File: src/rtl/sd_pkg.sv
// Shared SD data-path types and helpers used by the DAT receiver and transmitter benches.
package sd_pkg;

  typedef enum logic [2:0] {
    StIdle,
    StWaitStart,
    StDat,
    StCrc,
    StEndBit
  } dat_rx_state_e;

  localparam int unsigned CrcBits   = 16;
  localparam logic [15:0] Crc16Poly = 16'h1021;

  // Nibble k of a word: even k is the high nibble of byte k/2, odd k the low nibble.
  function automatic logic [31:0] place_nibble(input logic [31:0] word,
                                               input logic [2:0]  k,
                                               input logic [3:0]  nib);
    logic [31:0] res;
    logic [4:0]  base;
    res  = word;
    base = {k[2:1], ~k[0], 2'b00};
    res[base +: 4] = nib;
    return res;
  endfunction

endpackage

File: src/rtl/dat_read_if.sv
// DAT receive bus between the command/host side (master) and the dat_read block (slave).
interface dat_read_if;
  logic        start_i;
  logic        stop_i;
  logic [3:0]  dat_i;
  logic [31:0] dat_o;
  logic        dat_valid_o;
  logic        done_o;
  logic [3:0]  crc_err_o;
  logic        end_bit_err_o;
  logic        timeout_o;
  logic        busy_o;

  modport master (
    output start_i, stop_i, dat_i,
    input  dat_o, dat_valid_o, done_o, crc_err_o, end_bit_err_o, timeout_o, busy_o
  );

  modport slave (
    input  start_i, stop_i, dat_i,
    output dat_o, dat_valid_o, done_o, crc_err_o, end_bit_err_o, timeout_o, busy_o
  );
endinterface

File: src/rtl/counter.sv
// Generic up-counter with synchronous reset and clear.
module counter #(
  parameter int unsigned Width = 11
) (
  input  logic             clk_i,
  input  logic             rst_i,
  input  logic             clr_i,
  input  logic             en_i,
  output logic [Width-1:0] cnt_o
);

  logic [Width-1:0] cnt_q, cnt_d;

  always_comb begin
    cnt_d = cnt_q;
    if (clr_i) begin
      cnt_d = '0;
    end else if (en_i) begin
      cnt_d = cnt_q + 1'b1;
    end
  end

  always_ff @(posedge clk_i) begin
    if (rst_i) begin
      cnt_q <= '0;
    end else begin
      cnt_q <= cnt_d;
    end
  end

  assign cnt_o = cnt_q;

endmodule

File: src/rtl/crc16_read.sv
// Serial CRC16 (x^16+x^12+x^5+1, init 0) for one DAT line.
module crc16_read
  import sd_pkg::*;
(
  input  logic               clk_i,
  input  logic               rst_i,
  input  logic               clear_i,
  input  logic               en_i,
  input  logic               dat_ser_i,
  output logic [CrcBits-1:0] crc_o
);

  logic [CrcBits-1:0] crc_q, crc_d;
  logic               fb;

  always_comb begin
    fb    = dat_ser_i ^ crc_q[CrcBits-1];
    crc_d = crc_q;
    if (clear_i) begin
      crc_d = '0;
    end else if (en_i) begin
      crc_d = {crc_q[CrcBits-2:0], 1'b0} ^ (fb ? Crc16Poly : '0);
    end
  end

  always_ff @(posedge clk_i) begin
    if (rst_i) begin
      crc_q <= '0;
    end else begin
      crc_q <= crc_d;
    end
  end

  assign crc_o = crc_q;

endmodule

File: src/rtl/dat_read.sv
// SD 4-bit DAT block receiver: start bit, NumWords words, per-line CRC16, end bit.
// Optional start-bit timeout enabled by defining DAT_READ_TIMEOUT_EN.
module dat_read
  import sd_pkg::*;
#(
  parameter int unsigned NumWords      = 128,
  parameter int unsigned TimeoutCycles = 65536
) (
  input logic       sd_clk_i,
  input logic       rst_i,
  dat_read_if.slave bus
);

  localparam int unsigned   CntW    = 11;
  localparam logic [CntW-1:0] LastNib = CntW'(NumWords * 8 - 1);
  localparam logic [CntW-1:0] LastCrc = CntW'(CrcBits - 1);

  if (NumWords < 1 || NumWords > 256) begin : gen_bad_numwords
    $error("dat_read: NumWords must fit the 11-bit nibble counter");
  end
  if (TimeoutCycles < 2 || TimeoutCycles > 65536) begin : gen_bad_timeout
    $error("dat_read: TimeoutCycles must fit the 16-bit wait counter");
  end

  dat_rx_state_e   state_q;
  logic [CntW-1:0] cnt;
  logic            cnt_clr, cnt_en;
  logic            crc_clr, crc_en;
  logic [3:0][CrcBits-1:0] crc_calc;
  logic [3:0]      crc_bit;
  logic            start_ok, nibble_last, crc_last;

  logic [31:0] word_q, dat_q;
  logic        dat_valid_q, done_q, end_bit_err_q, timeout_q;
  logic [3:0]  crc_err_q;

`ifdef DAT_READ_TIMEOUT_EN
  localparam logic [15:0] TimeoutLast = 16'(TimeoutCycles - 1);
  logic [15:0] wait_cnt_q;
`endif

  assign start_ok    = bus.start_i && !bus.stop_i;
  assign nibble_last = (cnt == LastNib);
  assign crc_last    = (cnt == LastCrc);

  always_comb begin
    cnt_en  = 1'b0;
    cnt_clr = 1'b1;
    case (state_q)
      StDat: begin
        cnt_en  = 1'b1;
        cnt_clr = nibble_last || bus.stop_i;
      end
      StCrc: begin
        cnt_en  = 1'b1;
        cnt_clr = crc_last || bus.stop_i;
      end
      default: ;
    endcase
  end

  assign crc_clr = (state_q == StIdle) && start_ok;
  assign crc_en  = (state_q == StDat) && !bus.stop_i;

  counter #(
    .Width(CntW)
  ) u_bit_cnt (
    .clk_i (sd_clk_i),
    .rst_i (rst_i),
    .clr_i (cnt_clr),
    .en_i  (cnt_en),
    .cnt_o (cnt)
  );

  for (genvar l = 0; l < 4; l++) begin : gen_crc
    crc16_read u_crc (
      .clk_i     (sd_clk_i),
      .rst_i     (rst_i),
      .clear_i   (crc_clr),
      .en_i      (crc_en),
      .dat_ser_i (bus.dat_i[l]),
      .crc_o     (crc_calc[l])
    );
    // Received CRC arrives MSB first; 15 - cnt is the bitwise inverse of cnt[3:0].
    assign crc_bit[l] = crc_calc[l][~cnt[3:0]];
  end

  always_ff @(posedge sd_clk_i) begin
    if (rst_i) begin
      state_q       <= StIdle;
      word_q        <= '0;
      dat_q         <= '0;
      dat_valid_q   <= 1'b0;
      done_q        <= 1'b0;
      crc_err_q     <= '0;
      end_bit_err_q <= 1'b0;
      timeout_q     <= 1'b0;
`ifdef DAT_READ_TIMEOUT_EN
      wait_cnt_q    <= '0;
`endif
    end else begin
      dat_valid_q <= 1'b0;
      done_q      <= 1'b0;
      timeout_q   <= 1'b0;
      if (state_q != StIdle && bus.stop_i) begin
        state_q <= StIdle;
      end else begin
        case (state_q)
          StIdle: begin
            if (start_ok) begin
              state_q       <= StWaitStart;
              crc_err_q     <= '0;
              end_bit_err_q <= 1'b0;
`ifdef DAT_READ_TIMEOUT_EN
              wait_cnt_q    <= '0;
`endif
            end
          end
          StWaitStart: begin
            if (bus.dat_i == 4'h0) begin
              state_q <= StDat;
            end
`ifdef DAT_READ_TIMEOUT_EN
            else if (wait_cnt_q == TimeoutLast) begin
              state_q   <= StIdle;
              timeout_q <= 1'b1;
            end
            wait_cnt_q <= wait_cnt_q + 16'd1;
`endif
          end
          StDat: begin
            word_q <= place_nibble(word_q, cnt[2:0], bus.dat_i);
            if (cnt[2:0] == 3'd7) begin
              dat_q       <= place_nibble(word_q, cnt[2:0], bus.dat_i);
              dat_valid_q <= 1'b1;
            end
            if (nibble_last) begin
              state_q <= StCrc;
            end
          end
          StCrc: begin
            crc_err_q <= crc_err_q | (bus.dat_i ^ crc_bit);
            if (crc_last) begin
              state_q <= StEndBit;
            end
          end
          StEndBit: begin
            end_bit_err_q <= (bus.dat_i != 4'hF);
            done_q        <= 1'b1;
            state_q       <= StIdle;
          end
          default: state_q <= StIdle;
        endcase
      end
    end
  end

  assign bus.dat_o         = dat_q;
  assign bus.dat_valid_o   = dat_valid_q;
  assign bus.done_o        = done_q;
  assign bus.crc_err_o     = crc_err_q;
  assign bus.end_bit_err_o = end_bit_err_q;
  assign bus.timeout_o     = timeout_q;
  assign bus.busy_o        = (state_q != StIdle);

endmodule

File: src/flat_wrapper.sv
// flat-port wrapper written by rule: the top's interface ports become plain ports
module dat_read_flat import sd_pkg::*;
#(
  parameter int unsigned NumWords      = 128,
  parameter int unsigned TimeoutCycles = 65536
)
  (sd_clk_i, rst_i, bus_start_i, bus_stop_i, bus_dat_i, bus_dat_o, bus_dat_valid_o, bus_done_o, bus_crc_err_o, bus_end_bit_err_o, bus_timeout_o, bus_busy_o);
  dat_read_if bus_i ();
  input logic sd_clk_i;
  input logic rst_i;
  input wire logic [$bits(bus_i.start_i)-1:0] bus_start_i;
  input wire logic [$bits(bus_i.stop_i)-1:0] bus_stop_i;
  input wire logic [$bits(bus_i.dat_i)-1:0] bus_dat_i;
  output wire logic [$bits(bus_i.dat_o)-1:0] bus_dat_o;
  output wire logic [$bits(bus_i.dat_valid_o)-1:0] bus_dat_valid_o;
  output wire logic [$bits(bus_i.done_o)-1:0] bus_done_o;
  output wire logic [$bits(bus_i.crc_err_o)-1:0] bus_crc_err_o;
  output wire logic [$bits(bus_i.end_bit_err_o)-1:0] bus_end_bit_err_o;
  output wire logic [$bits(bus_i.timeout_o)-1:0] bus_timeout_o;
  output wire logic [$bits(bus_i.busy_o)-1:0] bus_busy_o;
  assign bus_i.start_i = bus_start_i;
  assign bus_i.stop_i = bus_stop_i;
  assign bus_i.dat_i = bus_dat_i;
  assign bus_dat_o = bus_i.dat_o;
  assign bus_dat_valid_o = bus_i.dat_valid_o;
  assign bus_done_o = bus_i.done_o;
  assign bus_crc_err_o = bus_i.crc_err_o;
  assign bus_end_bit_err_o = bus_i.end_bit_err_o;
  assign bus_timeout_o = bus_i.timeout_o;
  assign bus_busy_o = bus_i.busy_o;
  dat_read #(.NumWords(NumWords), .TimeoutCycles(TimeoutCycles)) u_core (.sd_clk_i(sd_clk_i), .rst_i(rst_i), .bus(bus_i));
endmodule
File: config.mk
export PLATFORM = asap7
export DESIGN_NAME = dat_read_flat
export DESIGN_NICKNAME = d
export VERILOG_FILES = /design/src/rtl/sd_pkg.sv /design/src/rtl/dat_read_if.sv /design/src/rtl/counter.sv /design/src/rtl/crc16_read.sv /design/src/rtl/dat_read.sv /design/src/flat_wrapper.sv
export SDC_FILE = /design/constraint.sdc
export NUM_CORES = 1
export LEC_CHECK = 0
export BUFFER_PORTS_ARGS = -buffer_cell BUFx2_ASAP7_75t_R
export CORE_ASPECT_RATIO = 2
export CORE_UTILIZATION = 30
export CORNER = TC
export DETAILED_ROUTE_END_ITERATION = 10
export HOLD_SLACK_MARGIN = 5.0
export MAX_ROUTING_LAYER = M5
export PLACE_DENSITY = 0.59
export SLEW_MARGIN = 20
export SYNTH_ARGS = -nofsm -noshare
export SYNTH_HDL_FRONTEND = slang
export SYNTH_SLANG_ARGS = --single-unit
File: constraint.sdc
# times in ps, capacitances in fF
create_clock -name sd_clk_i -period 290 [get_ports sd_clk_i]
set_input_delay 58 -clock sd_clk_i [delete_from_list [all_inputs] [get_ports sd_clk_i]]
set_output_delay 58 -clock sd_clk_i [all_outputs]
set_load 1 [all_outputs]
======== Word-level counts from Yosys, hierarchy flattened ========
Cells that the tools add are included.
cells by class
  reduce and logical (&&, ||, !) cells .... 22
  magnitude comparators ................... 1
  bitwise operators ....................... 14
  shift operators ......................... 2
  multiplexer cells ....................... 26
  add/sub/neg operators ................... 2
  divide/modulo/power cells ............... 0
  multipliers ............................. 0
  equality and inequality tests ........... 12
operator list
  operator                                                     number
  bitwise XOR 16 x 13 -> 16 bit                                4
  two-way mux 13 bit                                           4
  bitwise mux 32 bit                                           1
  variable shift 4 x 7 -> 32 bit (first input constant)        1
  indexed part select 4 x 7 -> 32 bit                          1
  binary-select mux 1 bit (select 4 bit)                       4
  two-way mux 3 bit                                            4
  case mux 3 bit (4 select lines)                              1
  adder 11 x 1 -> 11 bit (second input constant)               1
  == test 11 x 10 -> 1 bit (second input constant)             1
  == test 11 x 4 -> 1 bit (second input constant)              1
  AND reduction 3 bit                                          3
  two-way mux 1 bit                                            8
  inequality test 2 x 1 -> 1 bit (second input constant)       4
  case mux 4 bit (2 select lines)                              1
  OR reduction 2 bit                                           4
  negator 5 -> 7 bit                                           1
  == test 3 x 2 -> 1 bit (second input constant)               2
  == test 3 bit (second input constant)                        2
  less-than comparator 4 x 5 -> 1 bit (second input constant)  1
  logical AND 1 bit                                            4
  logical NOT 4 bit                                            1
  two-way mux 4 bit                                            1
  inequality test 4 bit (second input constant)                1
  15 further kinds                                             23
storage, ports and cells
  ROM bits ................................ 0
  register bits after elaboration ......... 149
  memories ................................ 0
  memory bits (writable) .................. 0
  bits in latches ......................... 0

======== Logic depth before layout (Yosys ltp) ========
Gate-level depths: netlist of run 1.
  depth after elaboration ................. 6
  gate-level depth with buffers ........... 9
  gate-level depth less buffers ........... 6

======== Hierarchy ========
From an unflattened synthesis of run 1, not the netlist that was laid out.
second synthesis, totals
  cells, all modules ...................... 883
  area total of the unflattened synthesis .. 108.534 µm²
modules (own cells, without submodules)
  module      instances  area an instance (µm²)  cells an instance
  dat_read    1          59.209                  509
  crc16_read  4          10.323                  78
  counter     1          8.034                   62

======== Least setup slack after synthesis of run 1 ========
Ideal clock, no wire load.
  kind .................................... flip-flop to flip-flop
  start ................................... register u_core.u_bit_cnt.cnt_q[2] (netlist: u_core.u_bit_cnt.cnt_o[2])
  end ..................................... register u_core.u_bit_cnt.cnt_q[9] (netlist: u_core.u_bit_cnt.cnt_o[9])
  buffers on the path ..................... 1
  required time ........................... 274.9 ps
  cell stages (with the launch flop) ...... 8
  setup slack ............................. -14.9 ps
  arrival ................................. 289.9 ps
  cell sequence ........................... DFFHQNx1 BUFx6f OR3x2 OR4x2 OR3x1 OR2x2 XOR2x2 AND2x4
on the way
  word-level cells in the longest chain between the ends .. 4
ends and longest elaborated chain
  element                                                                         RTL line       RTL
  start, declared                                                                 counter.sv:12  logic [Width-1:0] cnt_q, cnt_d;
  start signal, assigned                                                          counter.sv:27  cnt_q <= cnt_d;
  parallel branches: the longest is 4 deep, another holds adder 11 x 1 -> 11 bit  n/a
Parallel ways; which one is timed is not known.
A chain may end at the register's enable or synchronous reset.

======== Worst setup path after layout of run 1 ========
  start ................................... register u_core.u_bit_cnt.cnt_q[1] (netlist: u_core.u_bit_cnt.cnt_o[1])
  end ..................................... register u_core.crc_err_q[1] (netlist: u_core.bus.crc_err_o[1])
on the way
  word-level cells in the longest chain between the ends .. 6
ends and longest elaborated chain
  element                                  RTL line         RTL
  NOT 4 bit                                dat_read.sv:85   assign crc_bit[l] = crc_calc[l][~cnt[3:0]];
  binary-select mux 1 bit (select 4 bit)   dat_read.sv:85
  two-way mux 1 bit (implied by the code)  dat_read.sv:85
  bitwise XOR 4 bit                        dat_read.sv:142  crc_err_q <= crc_err_q | (bus.dat_i ^ crc_bit);
  OR 4 bit                                 dat_read.sv:142
  case mux 4 bit (2 select lines)          dat_read.sv:108  case (state_q)
  end signal, assigned                     dat_read.sv:142
  end, declared                            dat_read.sv:35   logic [3:0] crc_err_q;
Every way passes these cells. The select of a mux whose other input is x is not followed.

==> out/metrics.cfg, run 1 <==
[synthesis]
yosysMostFrequentCell = DFFHQNx1
synth_seq_area_share = 0.426
yosysWarnings = 1
netlist-cell-type-count = 35
synthDominantCellAreaShare = 0.426
syn_inst = 781
synth_nets = 789
synthTopCellsByArea = DFFHQNx1 (43%), OA211x2 (12%), NAND2x1 (5.6%), AO21x1 (4.9%), INVx1 (4.9%)
yosys_most_used_dff = DFFHQNx1
syn_area_sq_um = 99.3
synth_top_cell_by_area = DFFHQNx1
async_flop_share = 0
synthTopCellsByCount = DFFHQNx1 (145), INVx1 (111), OA211x2 (98), NAND2x1 (64)
ys_seq_elements = 145
postSynthAreaPerCell_sq_um = 0.127

[die]
core_sq_um = 325
die_area_sq_um = 412
io_pins = 49
fp-row-count = 94
die_h_um = 27.7
die_width_um = 14.9
start_util = 0.306

[critical_path]
cp_data_required_time_ps = 353
worstSetupStartpointType = register
worst_ep_arrival_time_ps = 355
worstSetupPathType = reg -> reg
slowest_delay_ps = 72
cp_cell_sequence = BUFx6f -> BUFx3 -> AND3x1 -> OR4x1 -> AO32x1 -> XOR2x2 -> AO32x1
cp_max_fo = 19
endpoint_kind = register
cpMostUsedCell = AO32x1
crit_path_top_delay_cell = DFFHQNx2

[clock_tree]
ctsRootBufferMaster = BUFx8
clk_pin_slew_ps = 14
cts_max_level = 4
clock_latency_ps = 80
cts_max_path_buffers = 2
cts_tree = done
clock-sinks = 145
cts_made_buffers = 17

[cells_and_area]
area_growth_pct = 20.3
layout-drive-gt1-share = 0.412
antenna_cells = 0
final_net_count = 863
fin_cells = 1055

[timing]
post-route-period-util = 1.01
fmax_mhz = 3420
drv_slew = 0
fin_ws_ps = -2.07
max_slew_margin = 0.762
finClkSkew_ps = 6.95
hold_viol_final = 0
rsz0062_at_grt = true
period_minus_slack_ps = 292
whs_ps = 8.71
setup_viol = 2
tightest_slew_ps = 76.2

[pwr]
p_per_area_mw_per_mm2 = 12800
peakVddDrop_mv = 4.81
power.leakage_nw = 130
finalPower_mw = 1.53

[route]
viasPerCell = 6.33
wirelength_um = 2070
vias = 6680
drt_iter0_markers = 214
remaining_drc_errors = 0
ant_nets = 0
wl_per_cell_um = 1.96
dr.pass1.iters = 4

[global_route]
grt_max_degree = 38
grt_overflow = 0
grt_pass1_vias = 6262
grt_pass1_wl_um = 3260
grt_usage = 0.0808

[placement]
finalWeightedCongestion = 0.616
numPlacedInstances = 1017
numPortBuffers = 47
dpl.hpwl_um = 1530

[run_status]
violations = setup timing
status = complete, but fails checks

[flow_run]
maxCapViolCount = 0

[min_path]
hold_class = in -> reg

-- flip-flops by register name, summed over array words and instances (netlist names) --
signal / count
u_core.bus.dat_o: 32
u_core.u_bit_cnt.cnt_o: 11
u_core.bus.dat_valid_o: 1
u_core.bus.done_o: 1
u_core.word_q: 28
u_core.bus.crc_err_o: 4
u_core.bus.end_bit_err_o: 1
u_core.state_q: 3
u_core.gen_crc.u_crc.crc_o: 64
-- through the flow --
step	instance area (sq um)	setup WS [ps]	TNS [ps]	util
floorplan	99.3	-10.9	-10.9	-
global placement	110	-0.362	-0.493	0.338
detailed placement	110	-1.41	-2.79	0.338
CTS	119	-1.64	-4.22	0.366
global route	119	-9.00	-28.8	0.368
finish	119	-2.07	-2.44	0.368
-- final cells by class --
type | instances | area, sq um
tie | 1 | 0.0437
inverter | 112 | 4.91
fill | 1517 | 205
timing repair buffer | 117 | 10.7
clock inverter | 10 | 1.59
sequential | 145 | 42.3
multi-input combinational | 461 | 47.4
clock buffer | 21 | 7.06
tap | 188 | 5.48
-- timing repair --
item	in CTS	in global routing
setup buffers	1	6
endpoints found under the setup margin	5	9
hold buffers	0	0
pin swaps	1	3
gates resized for setup	1	3
-- cell families after synthesis --
family,Yosys count,share of synthesized area
simple gates,221,0.200
buf+inv,174,0.0974
other cells,1,0.000441
xor+xnor,16,0.0260
flops,145,0.426
compound gates,224,0.250
-- cell usage in the layout, fill, tap and decap left out, types with 3 or more instances in the layout --
cell | Yosys | routed
OR4x1 | 10 | 10
OA21x2 | 14 | 14
AND2x2 | 20 | 20
AO32x1 | 6 | 6
INVx8 | 0 | 3
DFFHQNx1 | 145 | 144
AO21x1 | 56 | 56
BUFx2 | 56 | 47
BUFx6f | 2 | 16
OR3x1 | 16 | 16
BUFx24 | 0 | 4
AND3x1 | 25 | 25
BUFx16f | 0 | 16
NOR2x1 | 20 | 20
AND4x1 | 5 | 5
OA211x2 | 98 | 98
XNOR2x2 | 12 | 12
NAND2x1 | 64 | 63
AOI21x1 | 35 | 35
INVx1 | 111 | 111
AO221x1 | 7 | 7
XOR2x2 | 3 | 3
BUFx3 | 3 | 52
OR2x2 | 51 | 51
OR5x1 | 5 | 5
-- routing by layer --
layer / GRT usage / up-vias / routed length [um]
M7: - / - / 0
M6: - / 0 / 0
M5: 0.0210 / 0 / 54
M4: 0.0159 / 38 / 111
M3: 0.139 / 259 / 1140
M2: 0.123 / 3610 / 769
M1: - / 2773 / -
-- power breakdown --
group	leakage [nW]	internal (mW)	switching [mW]	total [mW]
Combinational	85.3	0.0294	0.0337	0.0632
Sequential	31.8	0.603	0.00278	0.606
Clock	12.8	0.551	0.305	0.856
Total	130	1.18	0.341	1.53
-- worst max-delay path, delay by kind of cell (launching register included) --
| kind | cells | cell delay, ps |
|---|---|---|
| AOI/OAI and AO/OA | 2 | 55 |
| xor gates and xnor gates | 1 | 33 |
| buffers and inverters | 2 | 61 |
| DFF | 1 | 72 |
| and+or+nand+nor | 2 | 53 |
-- path summary, 6_finish.rpt --
path / from / end / slack (ps) / cells past startpoint
worst max-delay path: u_core.u_bit_cnt.cnt_o[1]$_SDFFE_PP0P_ / u_core.bus.crc_err_o[1]$_SDFFE_PP0P_ / -2 / 7
worst min-delay path: bus_stop_i / u_core.state_q[0]$_SDFFE_PP0P_ / 9 / 2
worst max register to register: u_core.u_bit_cnt.cnt_o[1]$_SDFFE_PP0P_ / u_core.bus.crc_err_o[1]$_SDFFE_PP0P_ / -2 / 7
worst min register to register: u_core.word_q[2]$_SDFFE_PP0P_ / u_core.bus.dat_o[2]$_SDFFE_PP0P_ / 49 / 1
No activity file was read; power rests on OpenSTA's default activity.
==> run 2: changes to the inputs <==
==> constraint.sdc (replaced) <==
# times in ps, capacitances in fF
create_clock -name sd_clk_i -period 290 [get_ports sd_clk_i]
set_input_delay 0 -clock sd_clk_i [delete_from_list [all_inputs] [get_ports sd_clk_i]]
set_output_delay 0 -clock sd_clk_i [all_outputs]
set_load 1 [all_outputs]
==> out/metrics.cfg, run 2 (synthesized netlist as in run 1, its figures left out) <==
[cells_and_area]
finalInstanceArea_sq_um = 119  ; about the same
largest_reg_flops = 64  ; unchanged
final_net_count = 872  ; +1.0%
area_growth_pct = 20.2  ; about the same
final_cell_mix = DFFHQNx1 (144), INVx1 (111), OA211x2 (98), BUFx2 (75), NAND2x1 (64)
final_common_cell = DFFHQNx1
layout-drive-gt1-share = 0.418  ; +0.00671
antenna_cells = 0  ; unchanged
nFillCells = 1609  ; +6.1%

[route]
drt_iter0_markers = 149  ; -30%
viasPerCell = 6.37  ; +0.54%
ant_nets = 0  ; unchanged
wl_per_cell_um = 1.98  ; +0.93%
routed-wl-m3_um = 1180  ; +3.7%
remaining_drc_errors = 0  ; unchanged
dr.pass1.iters = 4  ; unchanged
wirelength_um = 2110  ; +1.9%
wl_m2_um = 798  ; +3.8%
wl_m4_um = 87  ; -22%
vias = 6780  ; +1.5%

[flow_run]
maxCapViolCount = 0  ; unchanged

[timing]
rsz0062_at_grt = true
fmax_mhz = 3460  ; +1.1%
period_minus_slack_ps = 289  ; -3.24 ps
max_slew_margin = 0.682  ; -0.0796
whs_ps = 9.46  ; +0.756 ps
hold_viol_final = 0  ; unchanged
tightest_slew_ps = 102  ; +25.5 ps
post-route-period-util = 0.996  ; -0.0112
setup_viol = 0  ; -2
finClkSkew_ps = 6.96  ; +0.00626 ps
drv_slew = 0  ; unchanged

[die]
start_util = 0.306  ; unchanged
fp-row-count = 94  ; unchanged
die_width_um = 14.9  ; unchanged
die_area_sq_um = 412  ; unchanged
core_sq_um = 325  ; unchanged
die_h_um = 27.7  ; unchanged
io_pins = 49  ; unchanged

[clock_tree]
cts_tree = done
cts_max_level = 4  ; unchanged
cts_max_path_buffers = 2  ; unchanged
cts_made_buffers = 17  ; unchanged
ctsRootBufferMaster = BUFx8
clock_latency_ps = 79  ; about the same
clock-sinks = 145  ; unchanged
clk_pin_slew_ps = 13  ; about the same

[critical_path]
worstSetupStartpointType = register
cp_data_required_time_ps = 355  ; +2 ps
endpoint_kind = register
worst_ep_arrival_time_ps = 354  ; about the same
cp_max_fo = 4  ; -15
slowest_delay_ps = 70  ; -3 ps
rr_worst_depth = 6  ; -1
cp_cell_sequence = OR3x2 -> OR4x2 -> OR3x1 -> OR2x2 -> XOR2x2 -> AND2x4
worstSetupPathType = reg -> reg
crit_path_top_delay_cell = DFFHQNx2

[placement]
dpl_cell_area_sq_um = 109  ; -1.2%
dpl.hpwl_um = 1500  ; -2.0%
numPortBuffers = 47  ; unchanged
finalWeightedCongestion = 0.594  ; -3.6%

[global_route]
grt_max_degree = 44  ; +16%
grt_usage = 0.0836  ; +0.00281
grt_pass1_wl_um = 3390  ; +3.9%
grt_overflow = 0  ; unchanged
grt_pass1_vias = 6652  ; +6.2%

[pwr]
p_per_area_mw_per_mm2 = 12300  ; -3.7%
peakVddDrop_mv = 4.79  ; -0.57%
power.leakage_nw = 128  ; -1.6%

[min_path]
hold_class = in -> reg
hold-path-cell-count = 5  ; +3

[run_status]
status = completed

==> run 2: cell count changes in the layout (fill, tap and decap cells not counted), moves of 2 or more <==
cell,delta
BUFx3,-15
BUFx2,+28
INVx8,-2
BUFx24,-2
==> run 2: repair_timing <==
action	in CTS	in global routing
pin swaps	0	1
setup endpoints to repair	1	4
hold endpoints to repair	40	0
hold buffers	26	0
gates resized for setup	0	9
setup buffers	0	2
==> run 2: critical path, delay by kind of cell (launching register included) <==
kind | cells | cell delay [ps]
flip-flops | 1 | 70
AND/OR/NAND/NOR | 5 | 171
XOR/XNOR | 1 | 34
==> run 2: per-stage QoR <==
| stage | instances | TNS (ps) | power [mW] | worst slack (ps) | util |
|---|---|---|---|---|---|
| 2_1_floorplan | 781 | -10.9 | 0.669 | -10.9 | - |
| 3_3_place_gp | 1005 | -5.60 | 0.679 | -4.08 | 0.335 |
| 3_5_place_dp | 1005 | -9.88 | 0.679 | -5.63 | 0.335 |
| 4_1_cts | 1063 | -0.502 | 1.48 | -0.502 | 0.366 |
| 5_1_grt | 1065 | -10.4 | 1.50 | -4.40 | 0.367 |
| 6_report | 1065 | 0 | 1.47 | 1.17 | 0.367 |
==> run 2: power by group <==
part | internal [mW] | leakage (nW) | total [mW] | switching, mW
clock network | 0.505 | 11.7 | 0.799 | 0.294
registers | 0.603 | 31.8 | 0.606 | 0.00310
logic | 0.0283 | 84.5 | 0.0623 | 0.0338
total | 1.14 | 128 | 1.47 | 0.331
==> run 2: cell type report <==
type,count,area (sq um),share of cell area
Multi-Input combinational cell,461,47.4,0.397
Sequential cell,145,42.3,0.354
Timing Repair Buffer,126,11.0,0.0922
Clock buffer,23,6.65,0.0557
Tap cell,188,5.48,0.0459
Inverter,112,4.91,0.0412
Clock inverter,9,1.60,0.0134
Tie cell,1,0.0437,0.000366
==> run 2: final timing paths <==
check                                         start                                      to  slack [ps]
max          u_core.u_bit_cnt.cnt_o[1]$_SDFFE_PP0P_  u_core.u_bit_cnt.cnt_o[9]$_SDFFE_PP0P_           1
min                                    bus_dat_i[0]          u_core.word_q[28]$_SDFFE_PP0P_           9
max reg2reg  u_core.u_bit_cnt.cnt_o[1]$_SDFFE_PP0P_  u_core.u_bit_cnt.cnt_o[9]$_SDFFE_PP0P_           1
min reg2reg           u_core.word_q[2]$_SDFFE_PP0P_        u_core.bus.dat_o[2]$_SDFFE_PP0P_          49
==> run 2: layer usage <==
metal | track usage | vias to the layer above | share of wire
M1 | - | 2792 | -
M2 | 0.126 | 3766 | 0.38
M3 | 0.148 | 186 | 0.56
M4 | 0.0159 | 36 | 0.041
M5 | 0.0193 | 0 | 0.021
M6 | - | 0 | 0
M7 | - | - | 0
==> run 3: changes to the inputs <==
--- a/config.mk
+++ b/config.mk
@@ -13,6 +13,7 @@
 export HOLD_SLACK_MARGIN = 5.0
 export MAX_ROUTING_LAYER = M5
 export PLACE_DENSITY = 0.59
+export REMOVE_ABC_BUFFERS = 1
 export SLEW_MARGIN = 20
 export SYNTH_ARGS = -nofsm -noshare
 export SYNTH_HDL_FRONTEND = slang
==> out/metrics.cfg, run 3 (synthesized netlist as in run 1, its figures left out) <==
[run_status]
status = complete, but fails checks
violations = setup timing

[min_path]
hold_class = in -> reg
timing.hold.worst.start = bus_dat_i[2]

[critical_path]
cp_max_fo = 7  ; +3
cp_data_required_time_ps = 355  ; about the same
endpoint_kind = register
worst_ep_arrival_time_ps = 362  ; +8 ps
worstSetupStartpointType = register
rr_startpoint = u_core.u_bit_cnt.cnt_o[1]$_SDFFE_PP0P_
worstSetupPathType = reg -> reg
cp-startpoint = u_core.u_bit_cnt.cnt_o[1]$_SDFFE_PP0P_

[cells_and_area]
nFillCells = 1589  ; -1.2%
finalInstanceArea_sq_um = 119  ; -0.44%
largest_reg_flops = 64  ; unchanged
antenna_cells = 0  ; unchanged
fin_cells = 1062  ; -0.28%
multi_input_area_sq_um = 47.3  ; about the same
area_growth_pct = 19.7
seq_area_sq_um = 42.3  ; about the same
final_common_cell = DFFHQNx1
layout-drive-gt1-share = 0.418  ; -0.000852
final_net_count = 869  ; -0.34%
final_cell_mix = DFFHQNx1 (143), INVx1 (109), OA211x2 (98), BUFx2 (70), NAND2x1 (64)

[placement]
numPlacedInstances = 1004  ; -0.10%
dpl_cell_area_sq_um = 109  ; about the same
numPortBuffers = 47  ; unchanged
finalWeightedCongestion = 0.579  ; -2.4%
dpl.hpwl_um = 1530  ; +2.3%

[die]
die_area_sq_um = 412  ; unchanged
start_util = 0.306  ; unchanged
die_h_um = 27.7  ; unchanged
fp-row-count = 94  ; unchanged
core_sq_um = 325  ; unchanged
io_pins = 49  ; unchanged
die_width_um = 14.9  ; unchanged

[route]
vias = 6728  ; -0.77%
wirelength_um = 2130  ; +0.81%
drt_iter0_markers = 158  ; +6.0%
remaining_drc_errors = 0  ; unchanged
viasPerCell = 6.34  ; -0.49%
wl_m4_um = 80  ; -8.0%
routed-wl-m3_um = 1270  ; +7.6%
dr.pass1.iters = 6  ; +2
wl_per_cell_um = 2.00  ; +1.1%
wl_m2_um = 738  ; -7.5%
ant_nets = 0  ; unchanged
top_layer = M5

[timing]
fin_ws_ps = -7.23  ; -8.41 ps
fmax_mhz = 3360  ; -2.8%
whs_ps = 6.84  ; -2.62 ps
tightest_slew_ps = 108  ; +6.78 ps
period_minus_slack_ps = 297  ; +8.41 ps
drv_slew = 0  ; unchanged
rsz0062_at_grt = true
finClkSkew_ps = 7.72  ; +0.765 ps
max_slew_margin = 0.661  ; -0.0212
finalSetupTns_ps = -24.2  ; -24.2 ps
hold_viol_final = 0  ; unchanged
setup_viol = 5  ; +5
post-route-period-util = 1.02  ; +0.0290

[clock_tree]
clock_latency_ps = 80  ; about the same
cts_max_level = 4  ; unchanged
clk_pin_slew_ps = 13  ; about the same
clock-sinks = 145  ; unchanged
ctsRootBufferMaster = BUFx8
cts_made_buffers = 17  ; unchanged
cts_max_path_buffers = 2  ; unchanged
cts_tree = done

[global_route]
grt_pass1_wl_um = 3400  ; +0.27%
grt_max_degree = 37  ; -16%
grt_usage = 0.0849  ; +0.00122
grt_overflow = 0  ; unchanged
grt_pass1_vias = 6527  ; -1.9%

[pwr]
power.leakage_nw = 128  ; about the same
peakVddDrop_mv = 5.35  ; +12%
p_per_area_mw_per_mm2 = 12700  ; +2.9%

[flow_run]
maxCapViolCount = 0  ; unchanged

[run 3: changes by cell type in the layout (fill, tap and decap cells not counted), moves of 2 or more]
cell / before / now
BUFx2: 75 / 70
BUFx10: 1 / 5
INVx3: 2 / 6
AO22x1: 0 / 2
AO22x2: 2 / 0
BUFx3: 37 / 39
BUFx6f: 15 / 13
CKINVDCx5p33: 2 / 0
INVx1: 111 / 109
INVx2: 1 / 3
INVx5: 2 / 0
[run 3: worst max-delay path, cell delays in order (launching register included)]
cell and delay [ps]:
DFFHQNx2 77, OR3x2 45, OR4x2 47, OR3x1 35, OR2x2 27, XOR2x2 34, AND2x4 18
[run 3: area by class of cell]
cell class / count / share of cell area
multi-input cells: 461 / 0.398
flip-flops and latches: 145 / 0.356
repair buffers: 123 / 0.0904
clock buffers: 24 / 0.0615
well taps: 188 / 0.0461
inverters: 112 / 0.0416
clock inverters: 8 / 0.00564
tie cells: 1 / 0.000368
[run 3: repair_timing]
item	in CTS	in global routing
pin swaps	5	0
gates resized for setup	4	5
setup buffers	3	1
hold endpoints to repair	37	0
endpoints found under the setup margin	7	18
hold buffers	22	0
[run 3: power breakdown]
group,internal [mW],switching [mW]
clock network,0.551,0.281
registers,0.604,0.00295
logic,0.0295,0.0350
[run 3: worst paths after layout]
path / end / slack (ps) / cells after the start
worst max-delay path: u_core.u_bit_cnt.cnt_o[9]$_SDFFE_PP0P_ / -7 / 6
worst min-delay path: u_core.word_q[18]$_SDFFE_PP0P_ / 7 / 4
worst min register to register: u_core.bus.dat_o[2]$_SDFFE_PP0P_ / 49 / 1
worst max register to register: u_core.u_bit_cnt.cnt_o[9]$_SDFFE_PP0P_ / -7 / 6
[run 3: layer usage]
metal  GRT usage  vias to the layer above
M1             -                     2786
M4        0.0171                       32
M7             -                        -
M2         0.117                     3715
M6             -                        0
M3         0.161                      195
M5        0.0165                        0
[run 3: through the flow]
step,utilization,worst slack (ps),power (mW)
2_1_floorplan,-,-379,0.661
3_3_place_gp,0.334,-14.0,0.682
3_5_place_dp,0.334,-18.2,0.682
4_1_cts,0.365,-5.09,1.51
5_1_grt,0.366,-12.9,1.53
6_report,0.366,-7.23,1.50
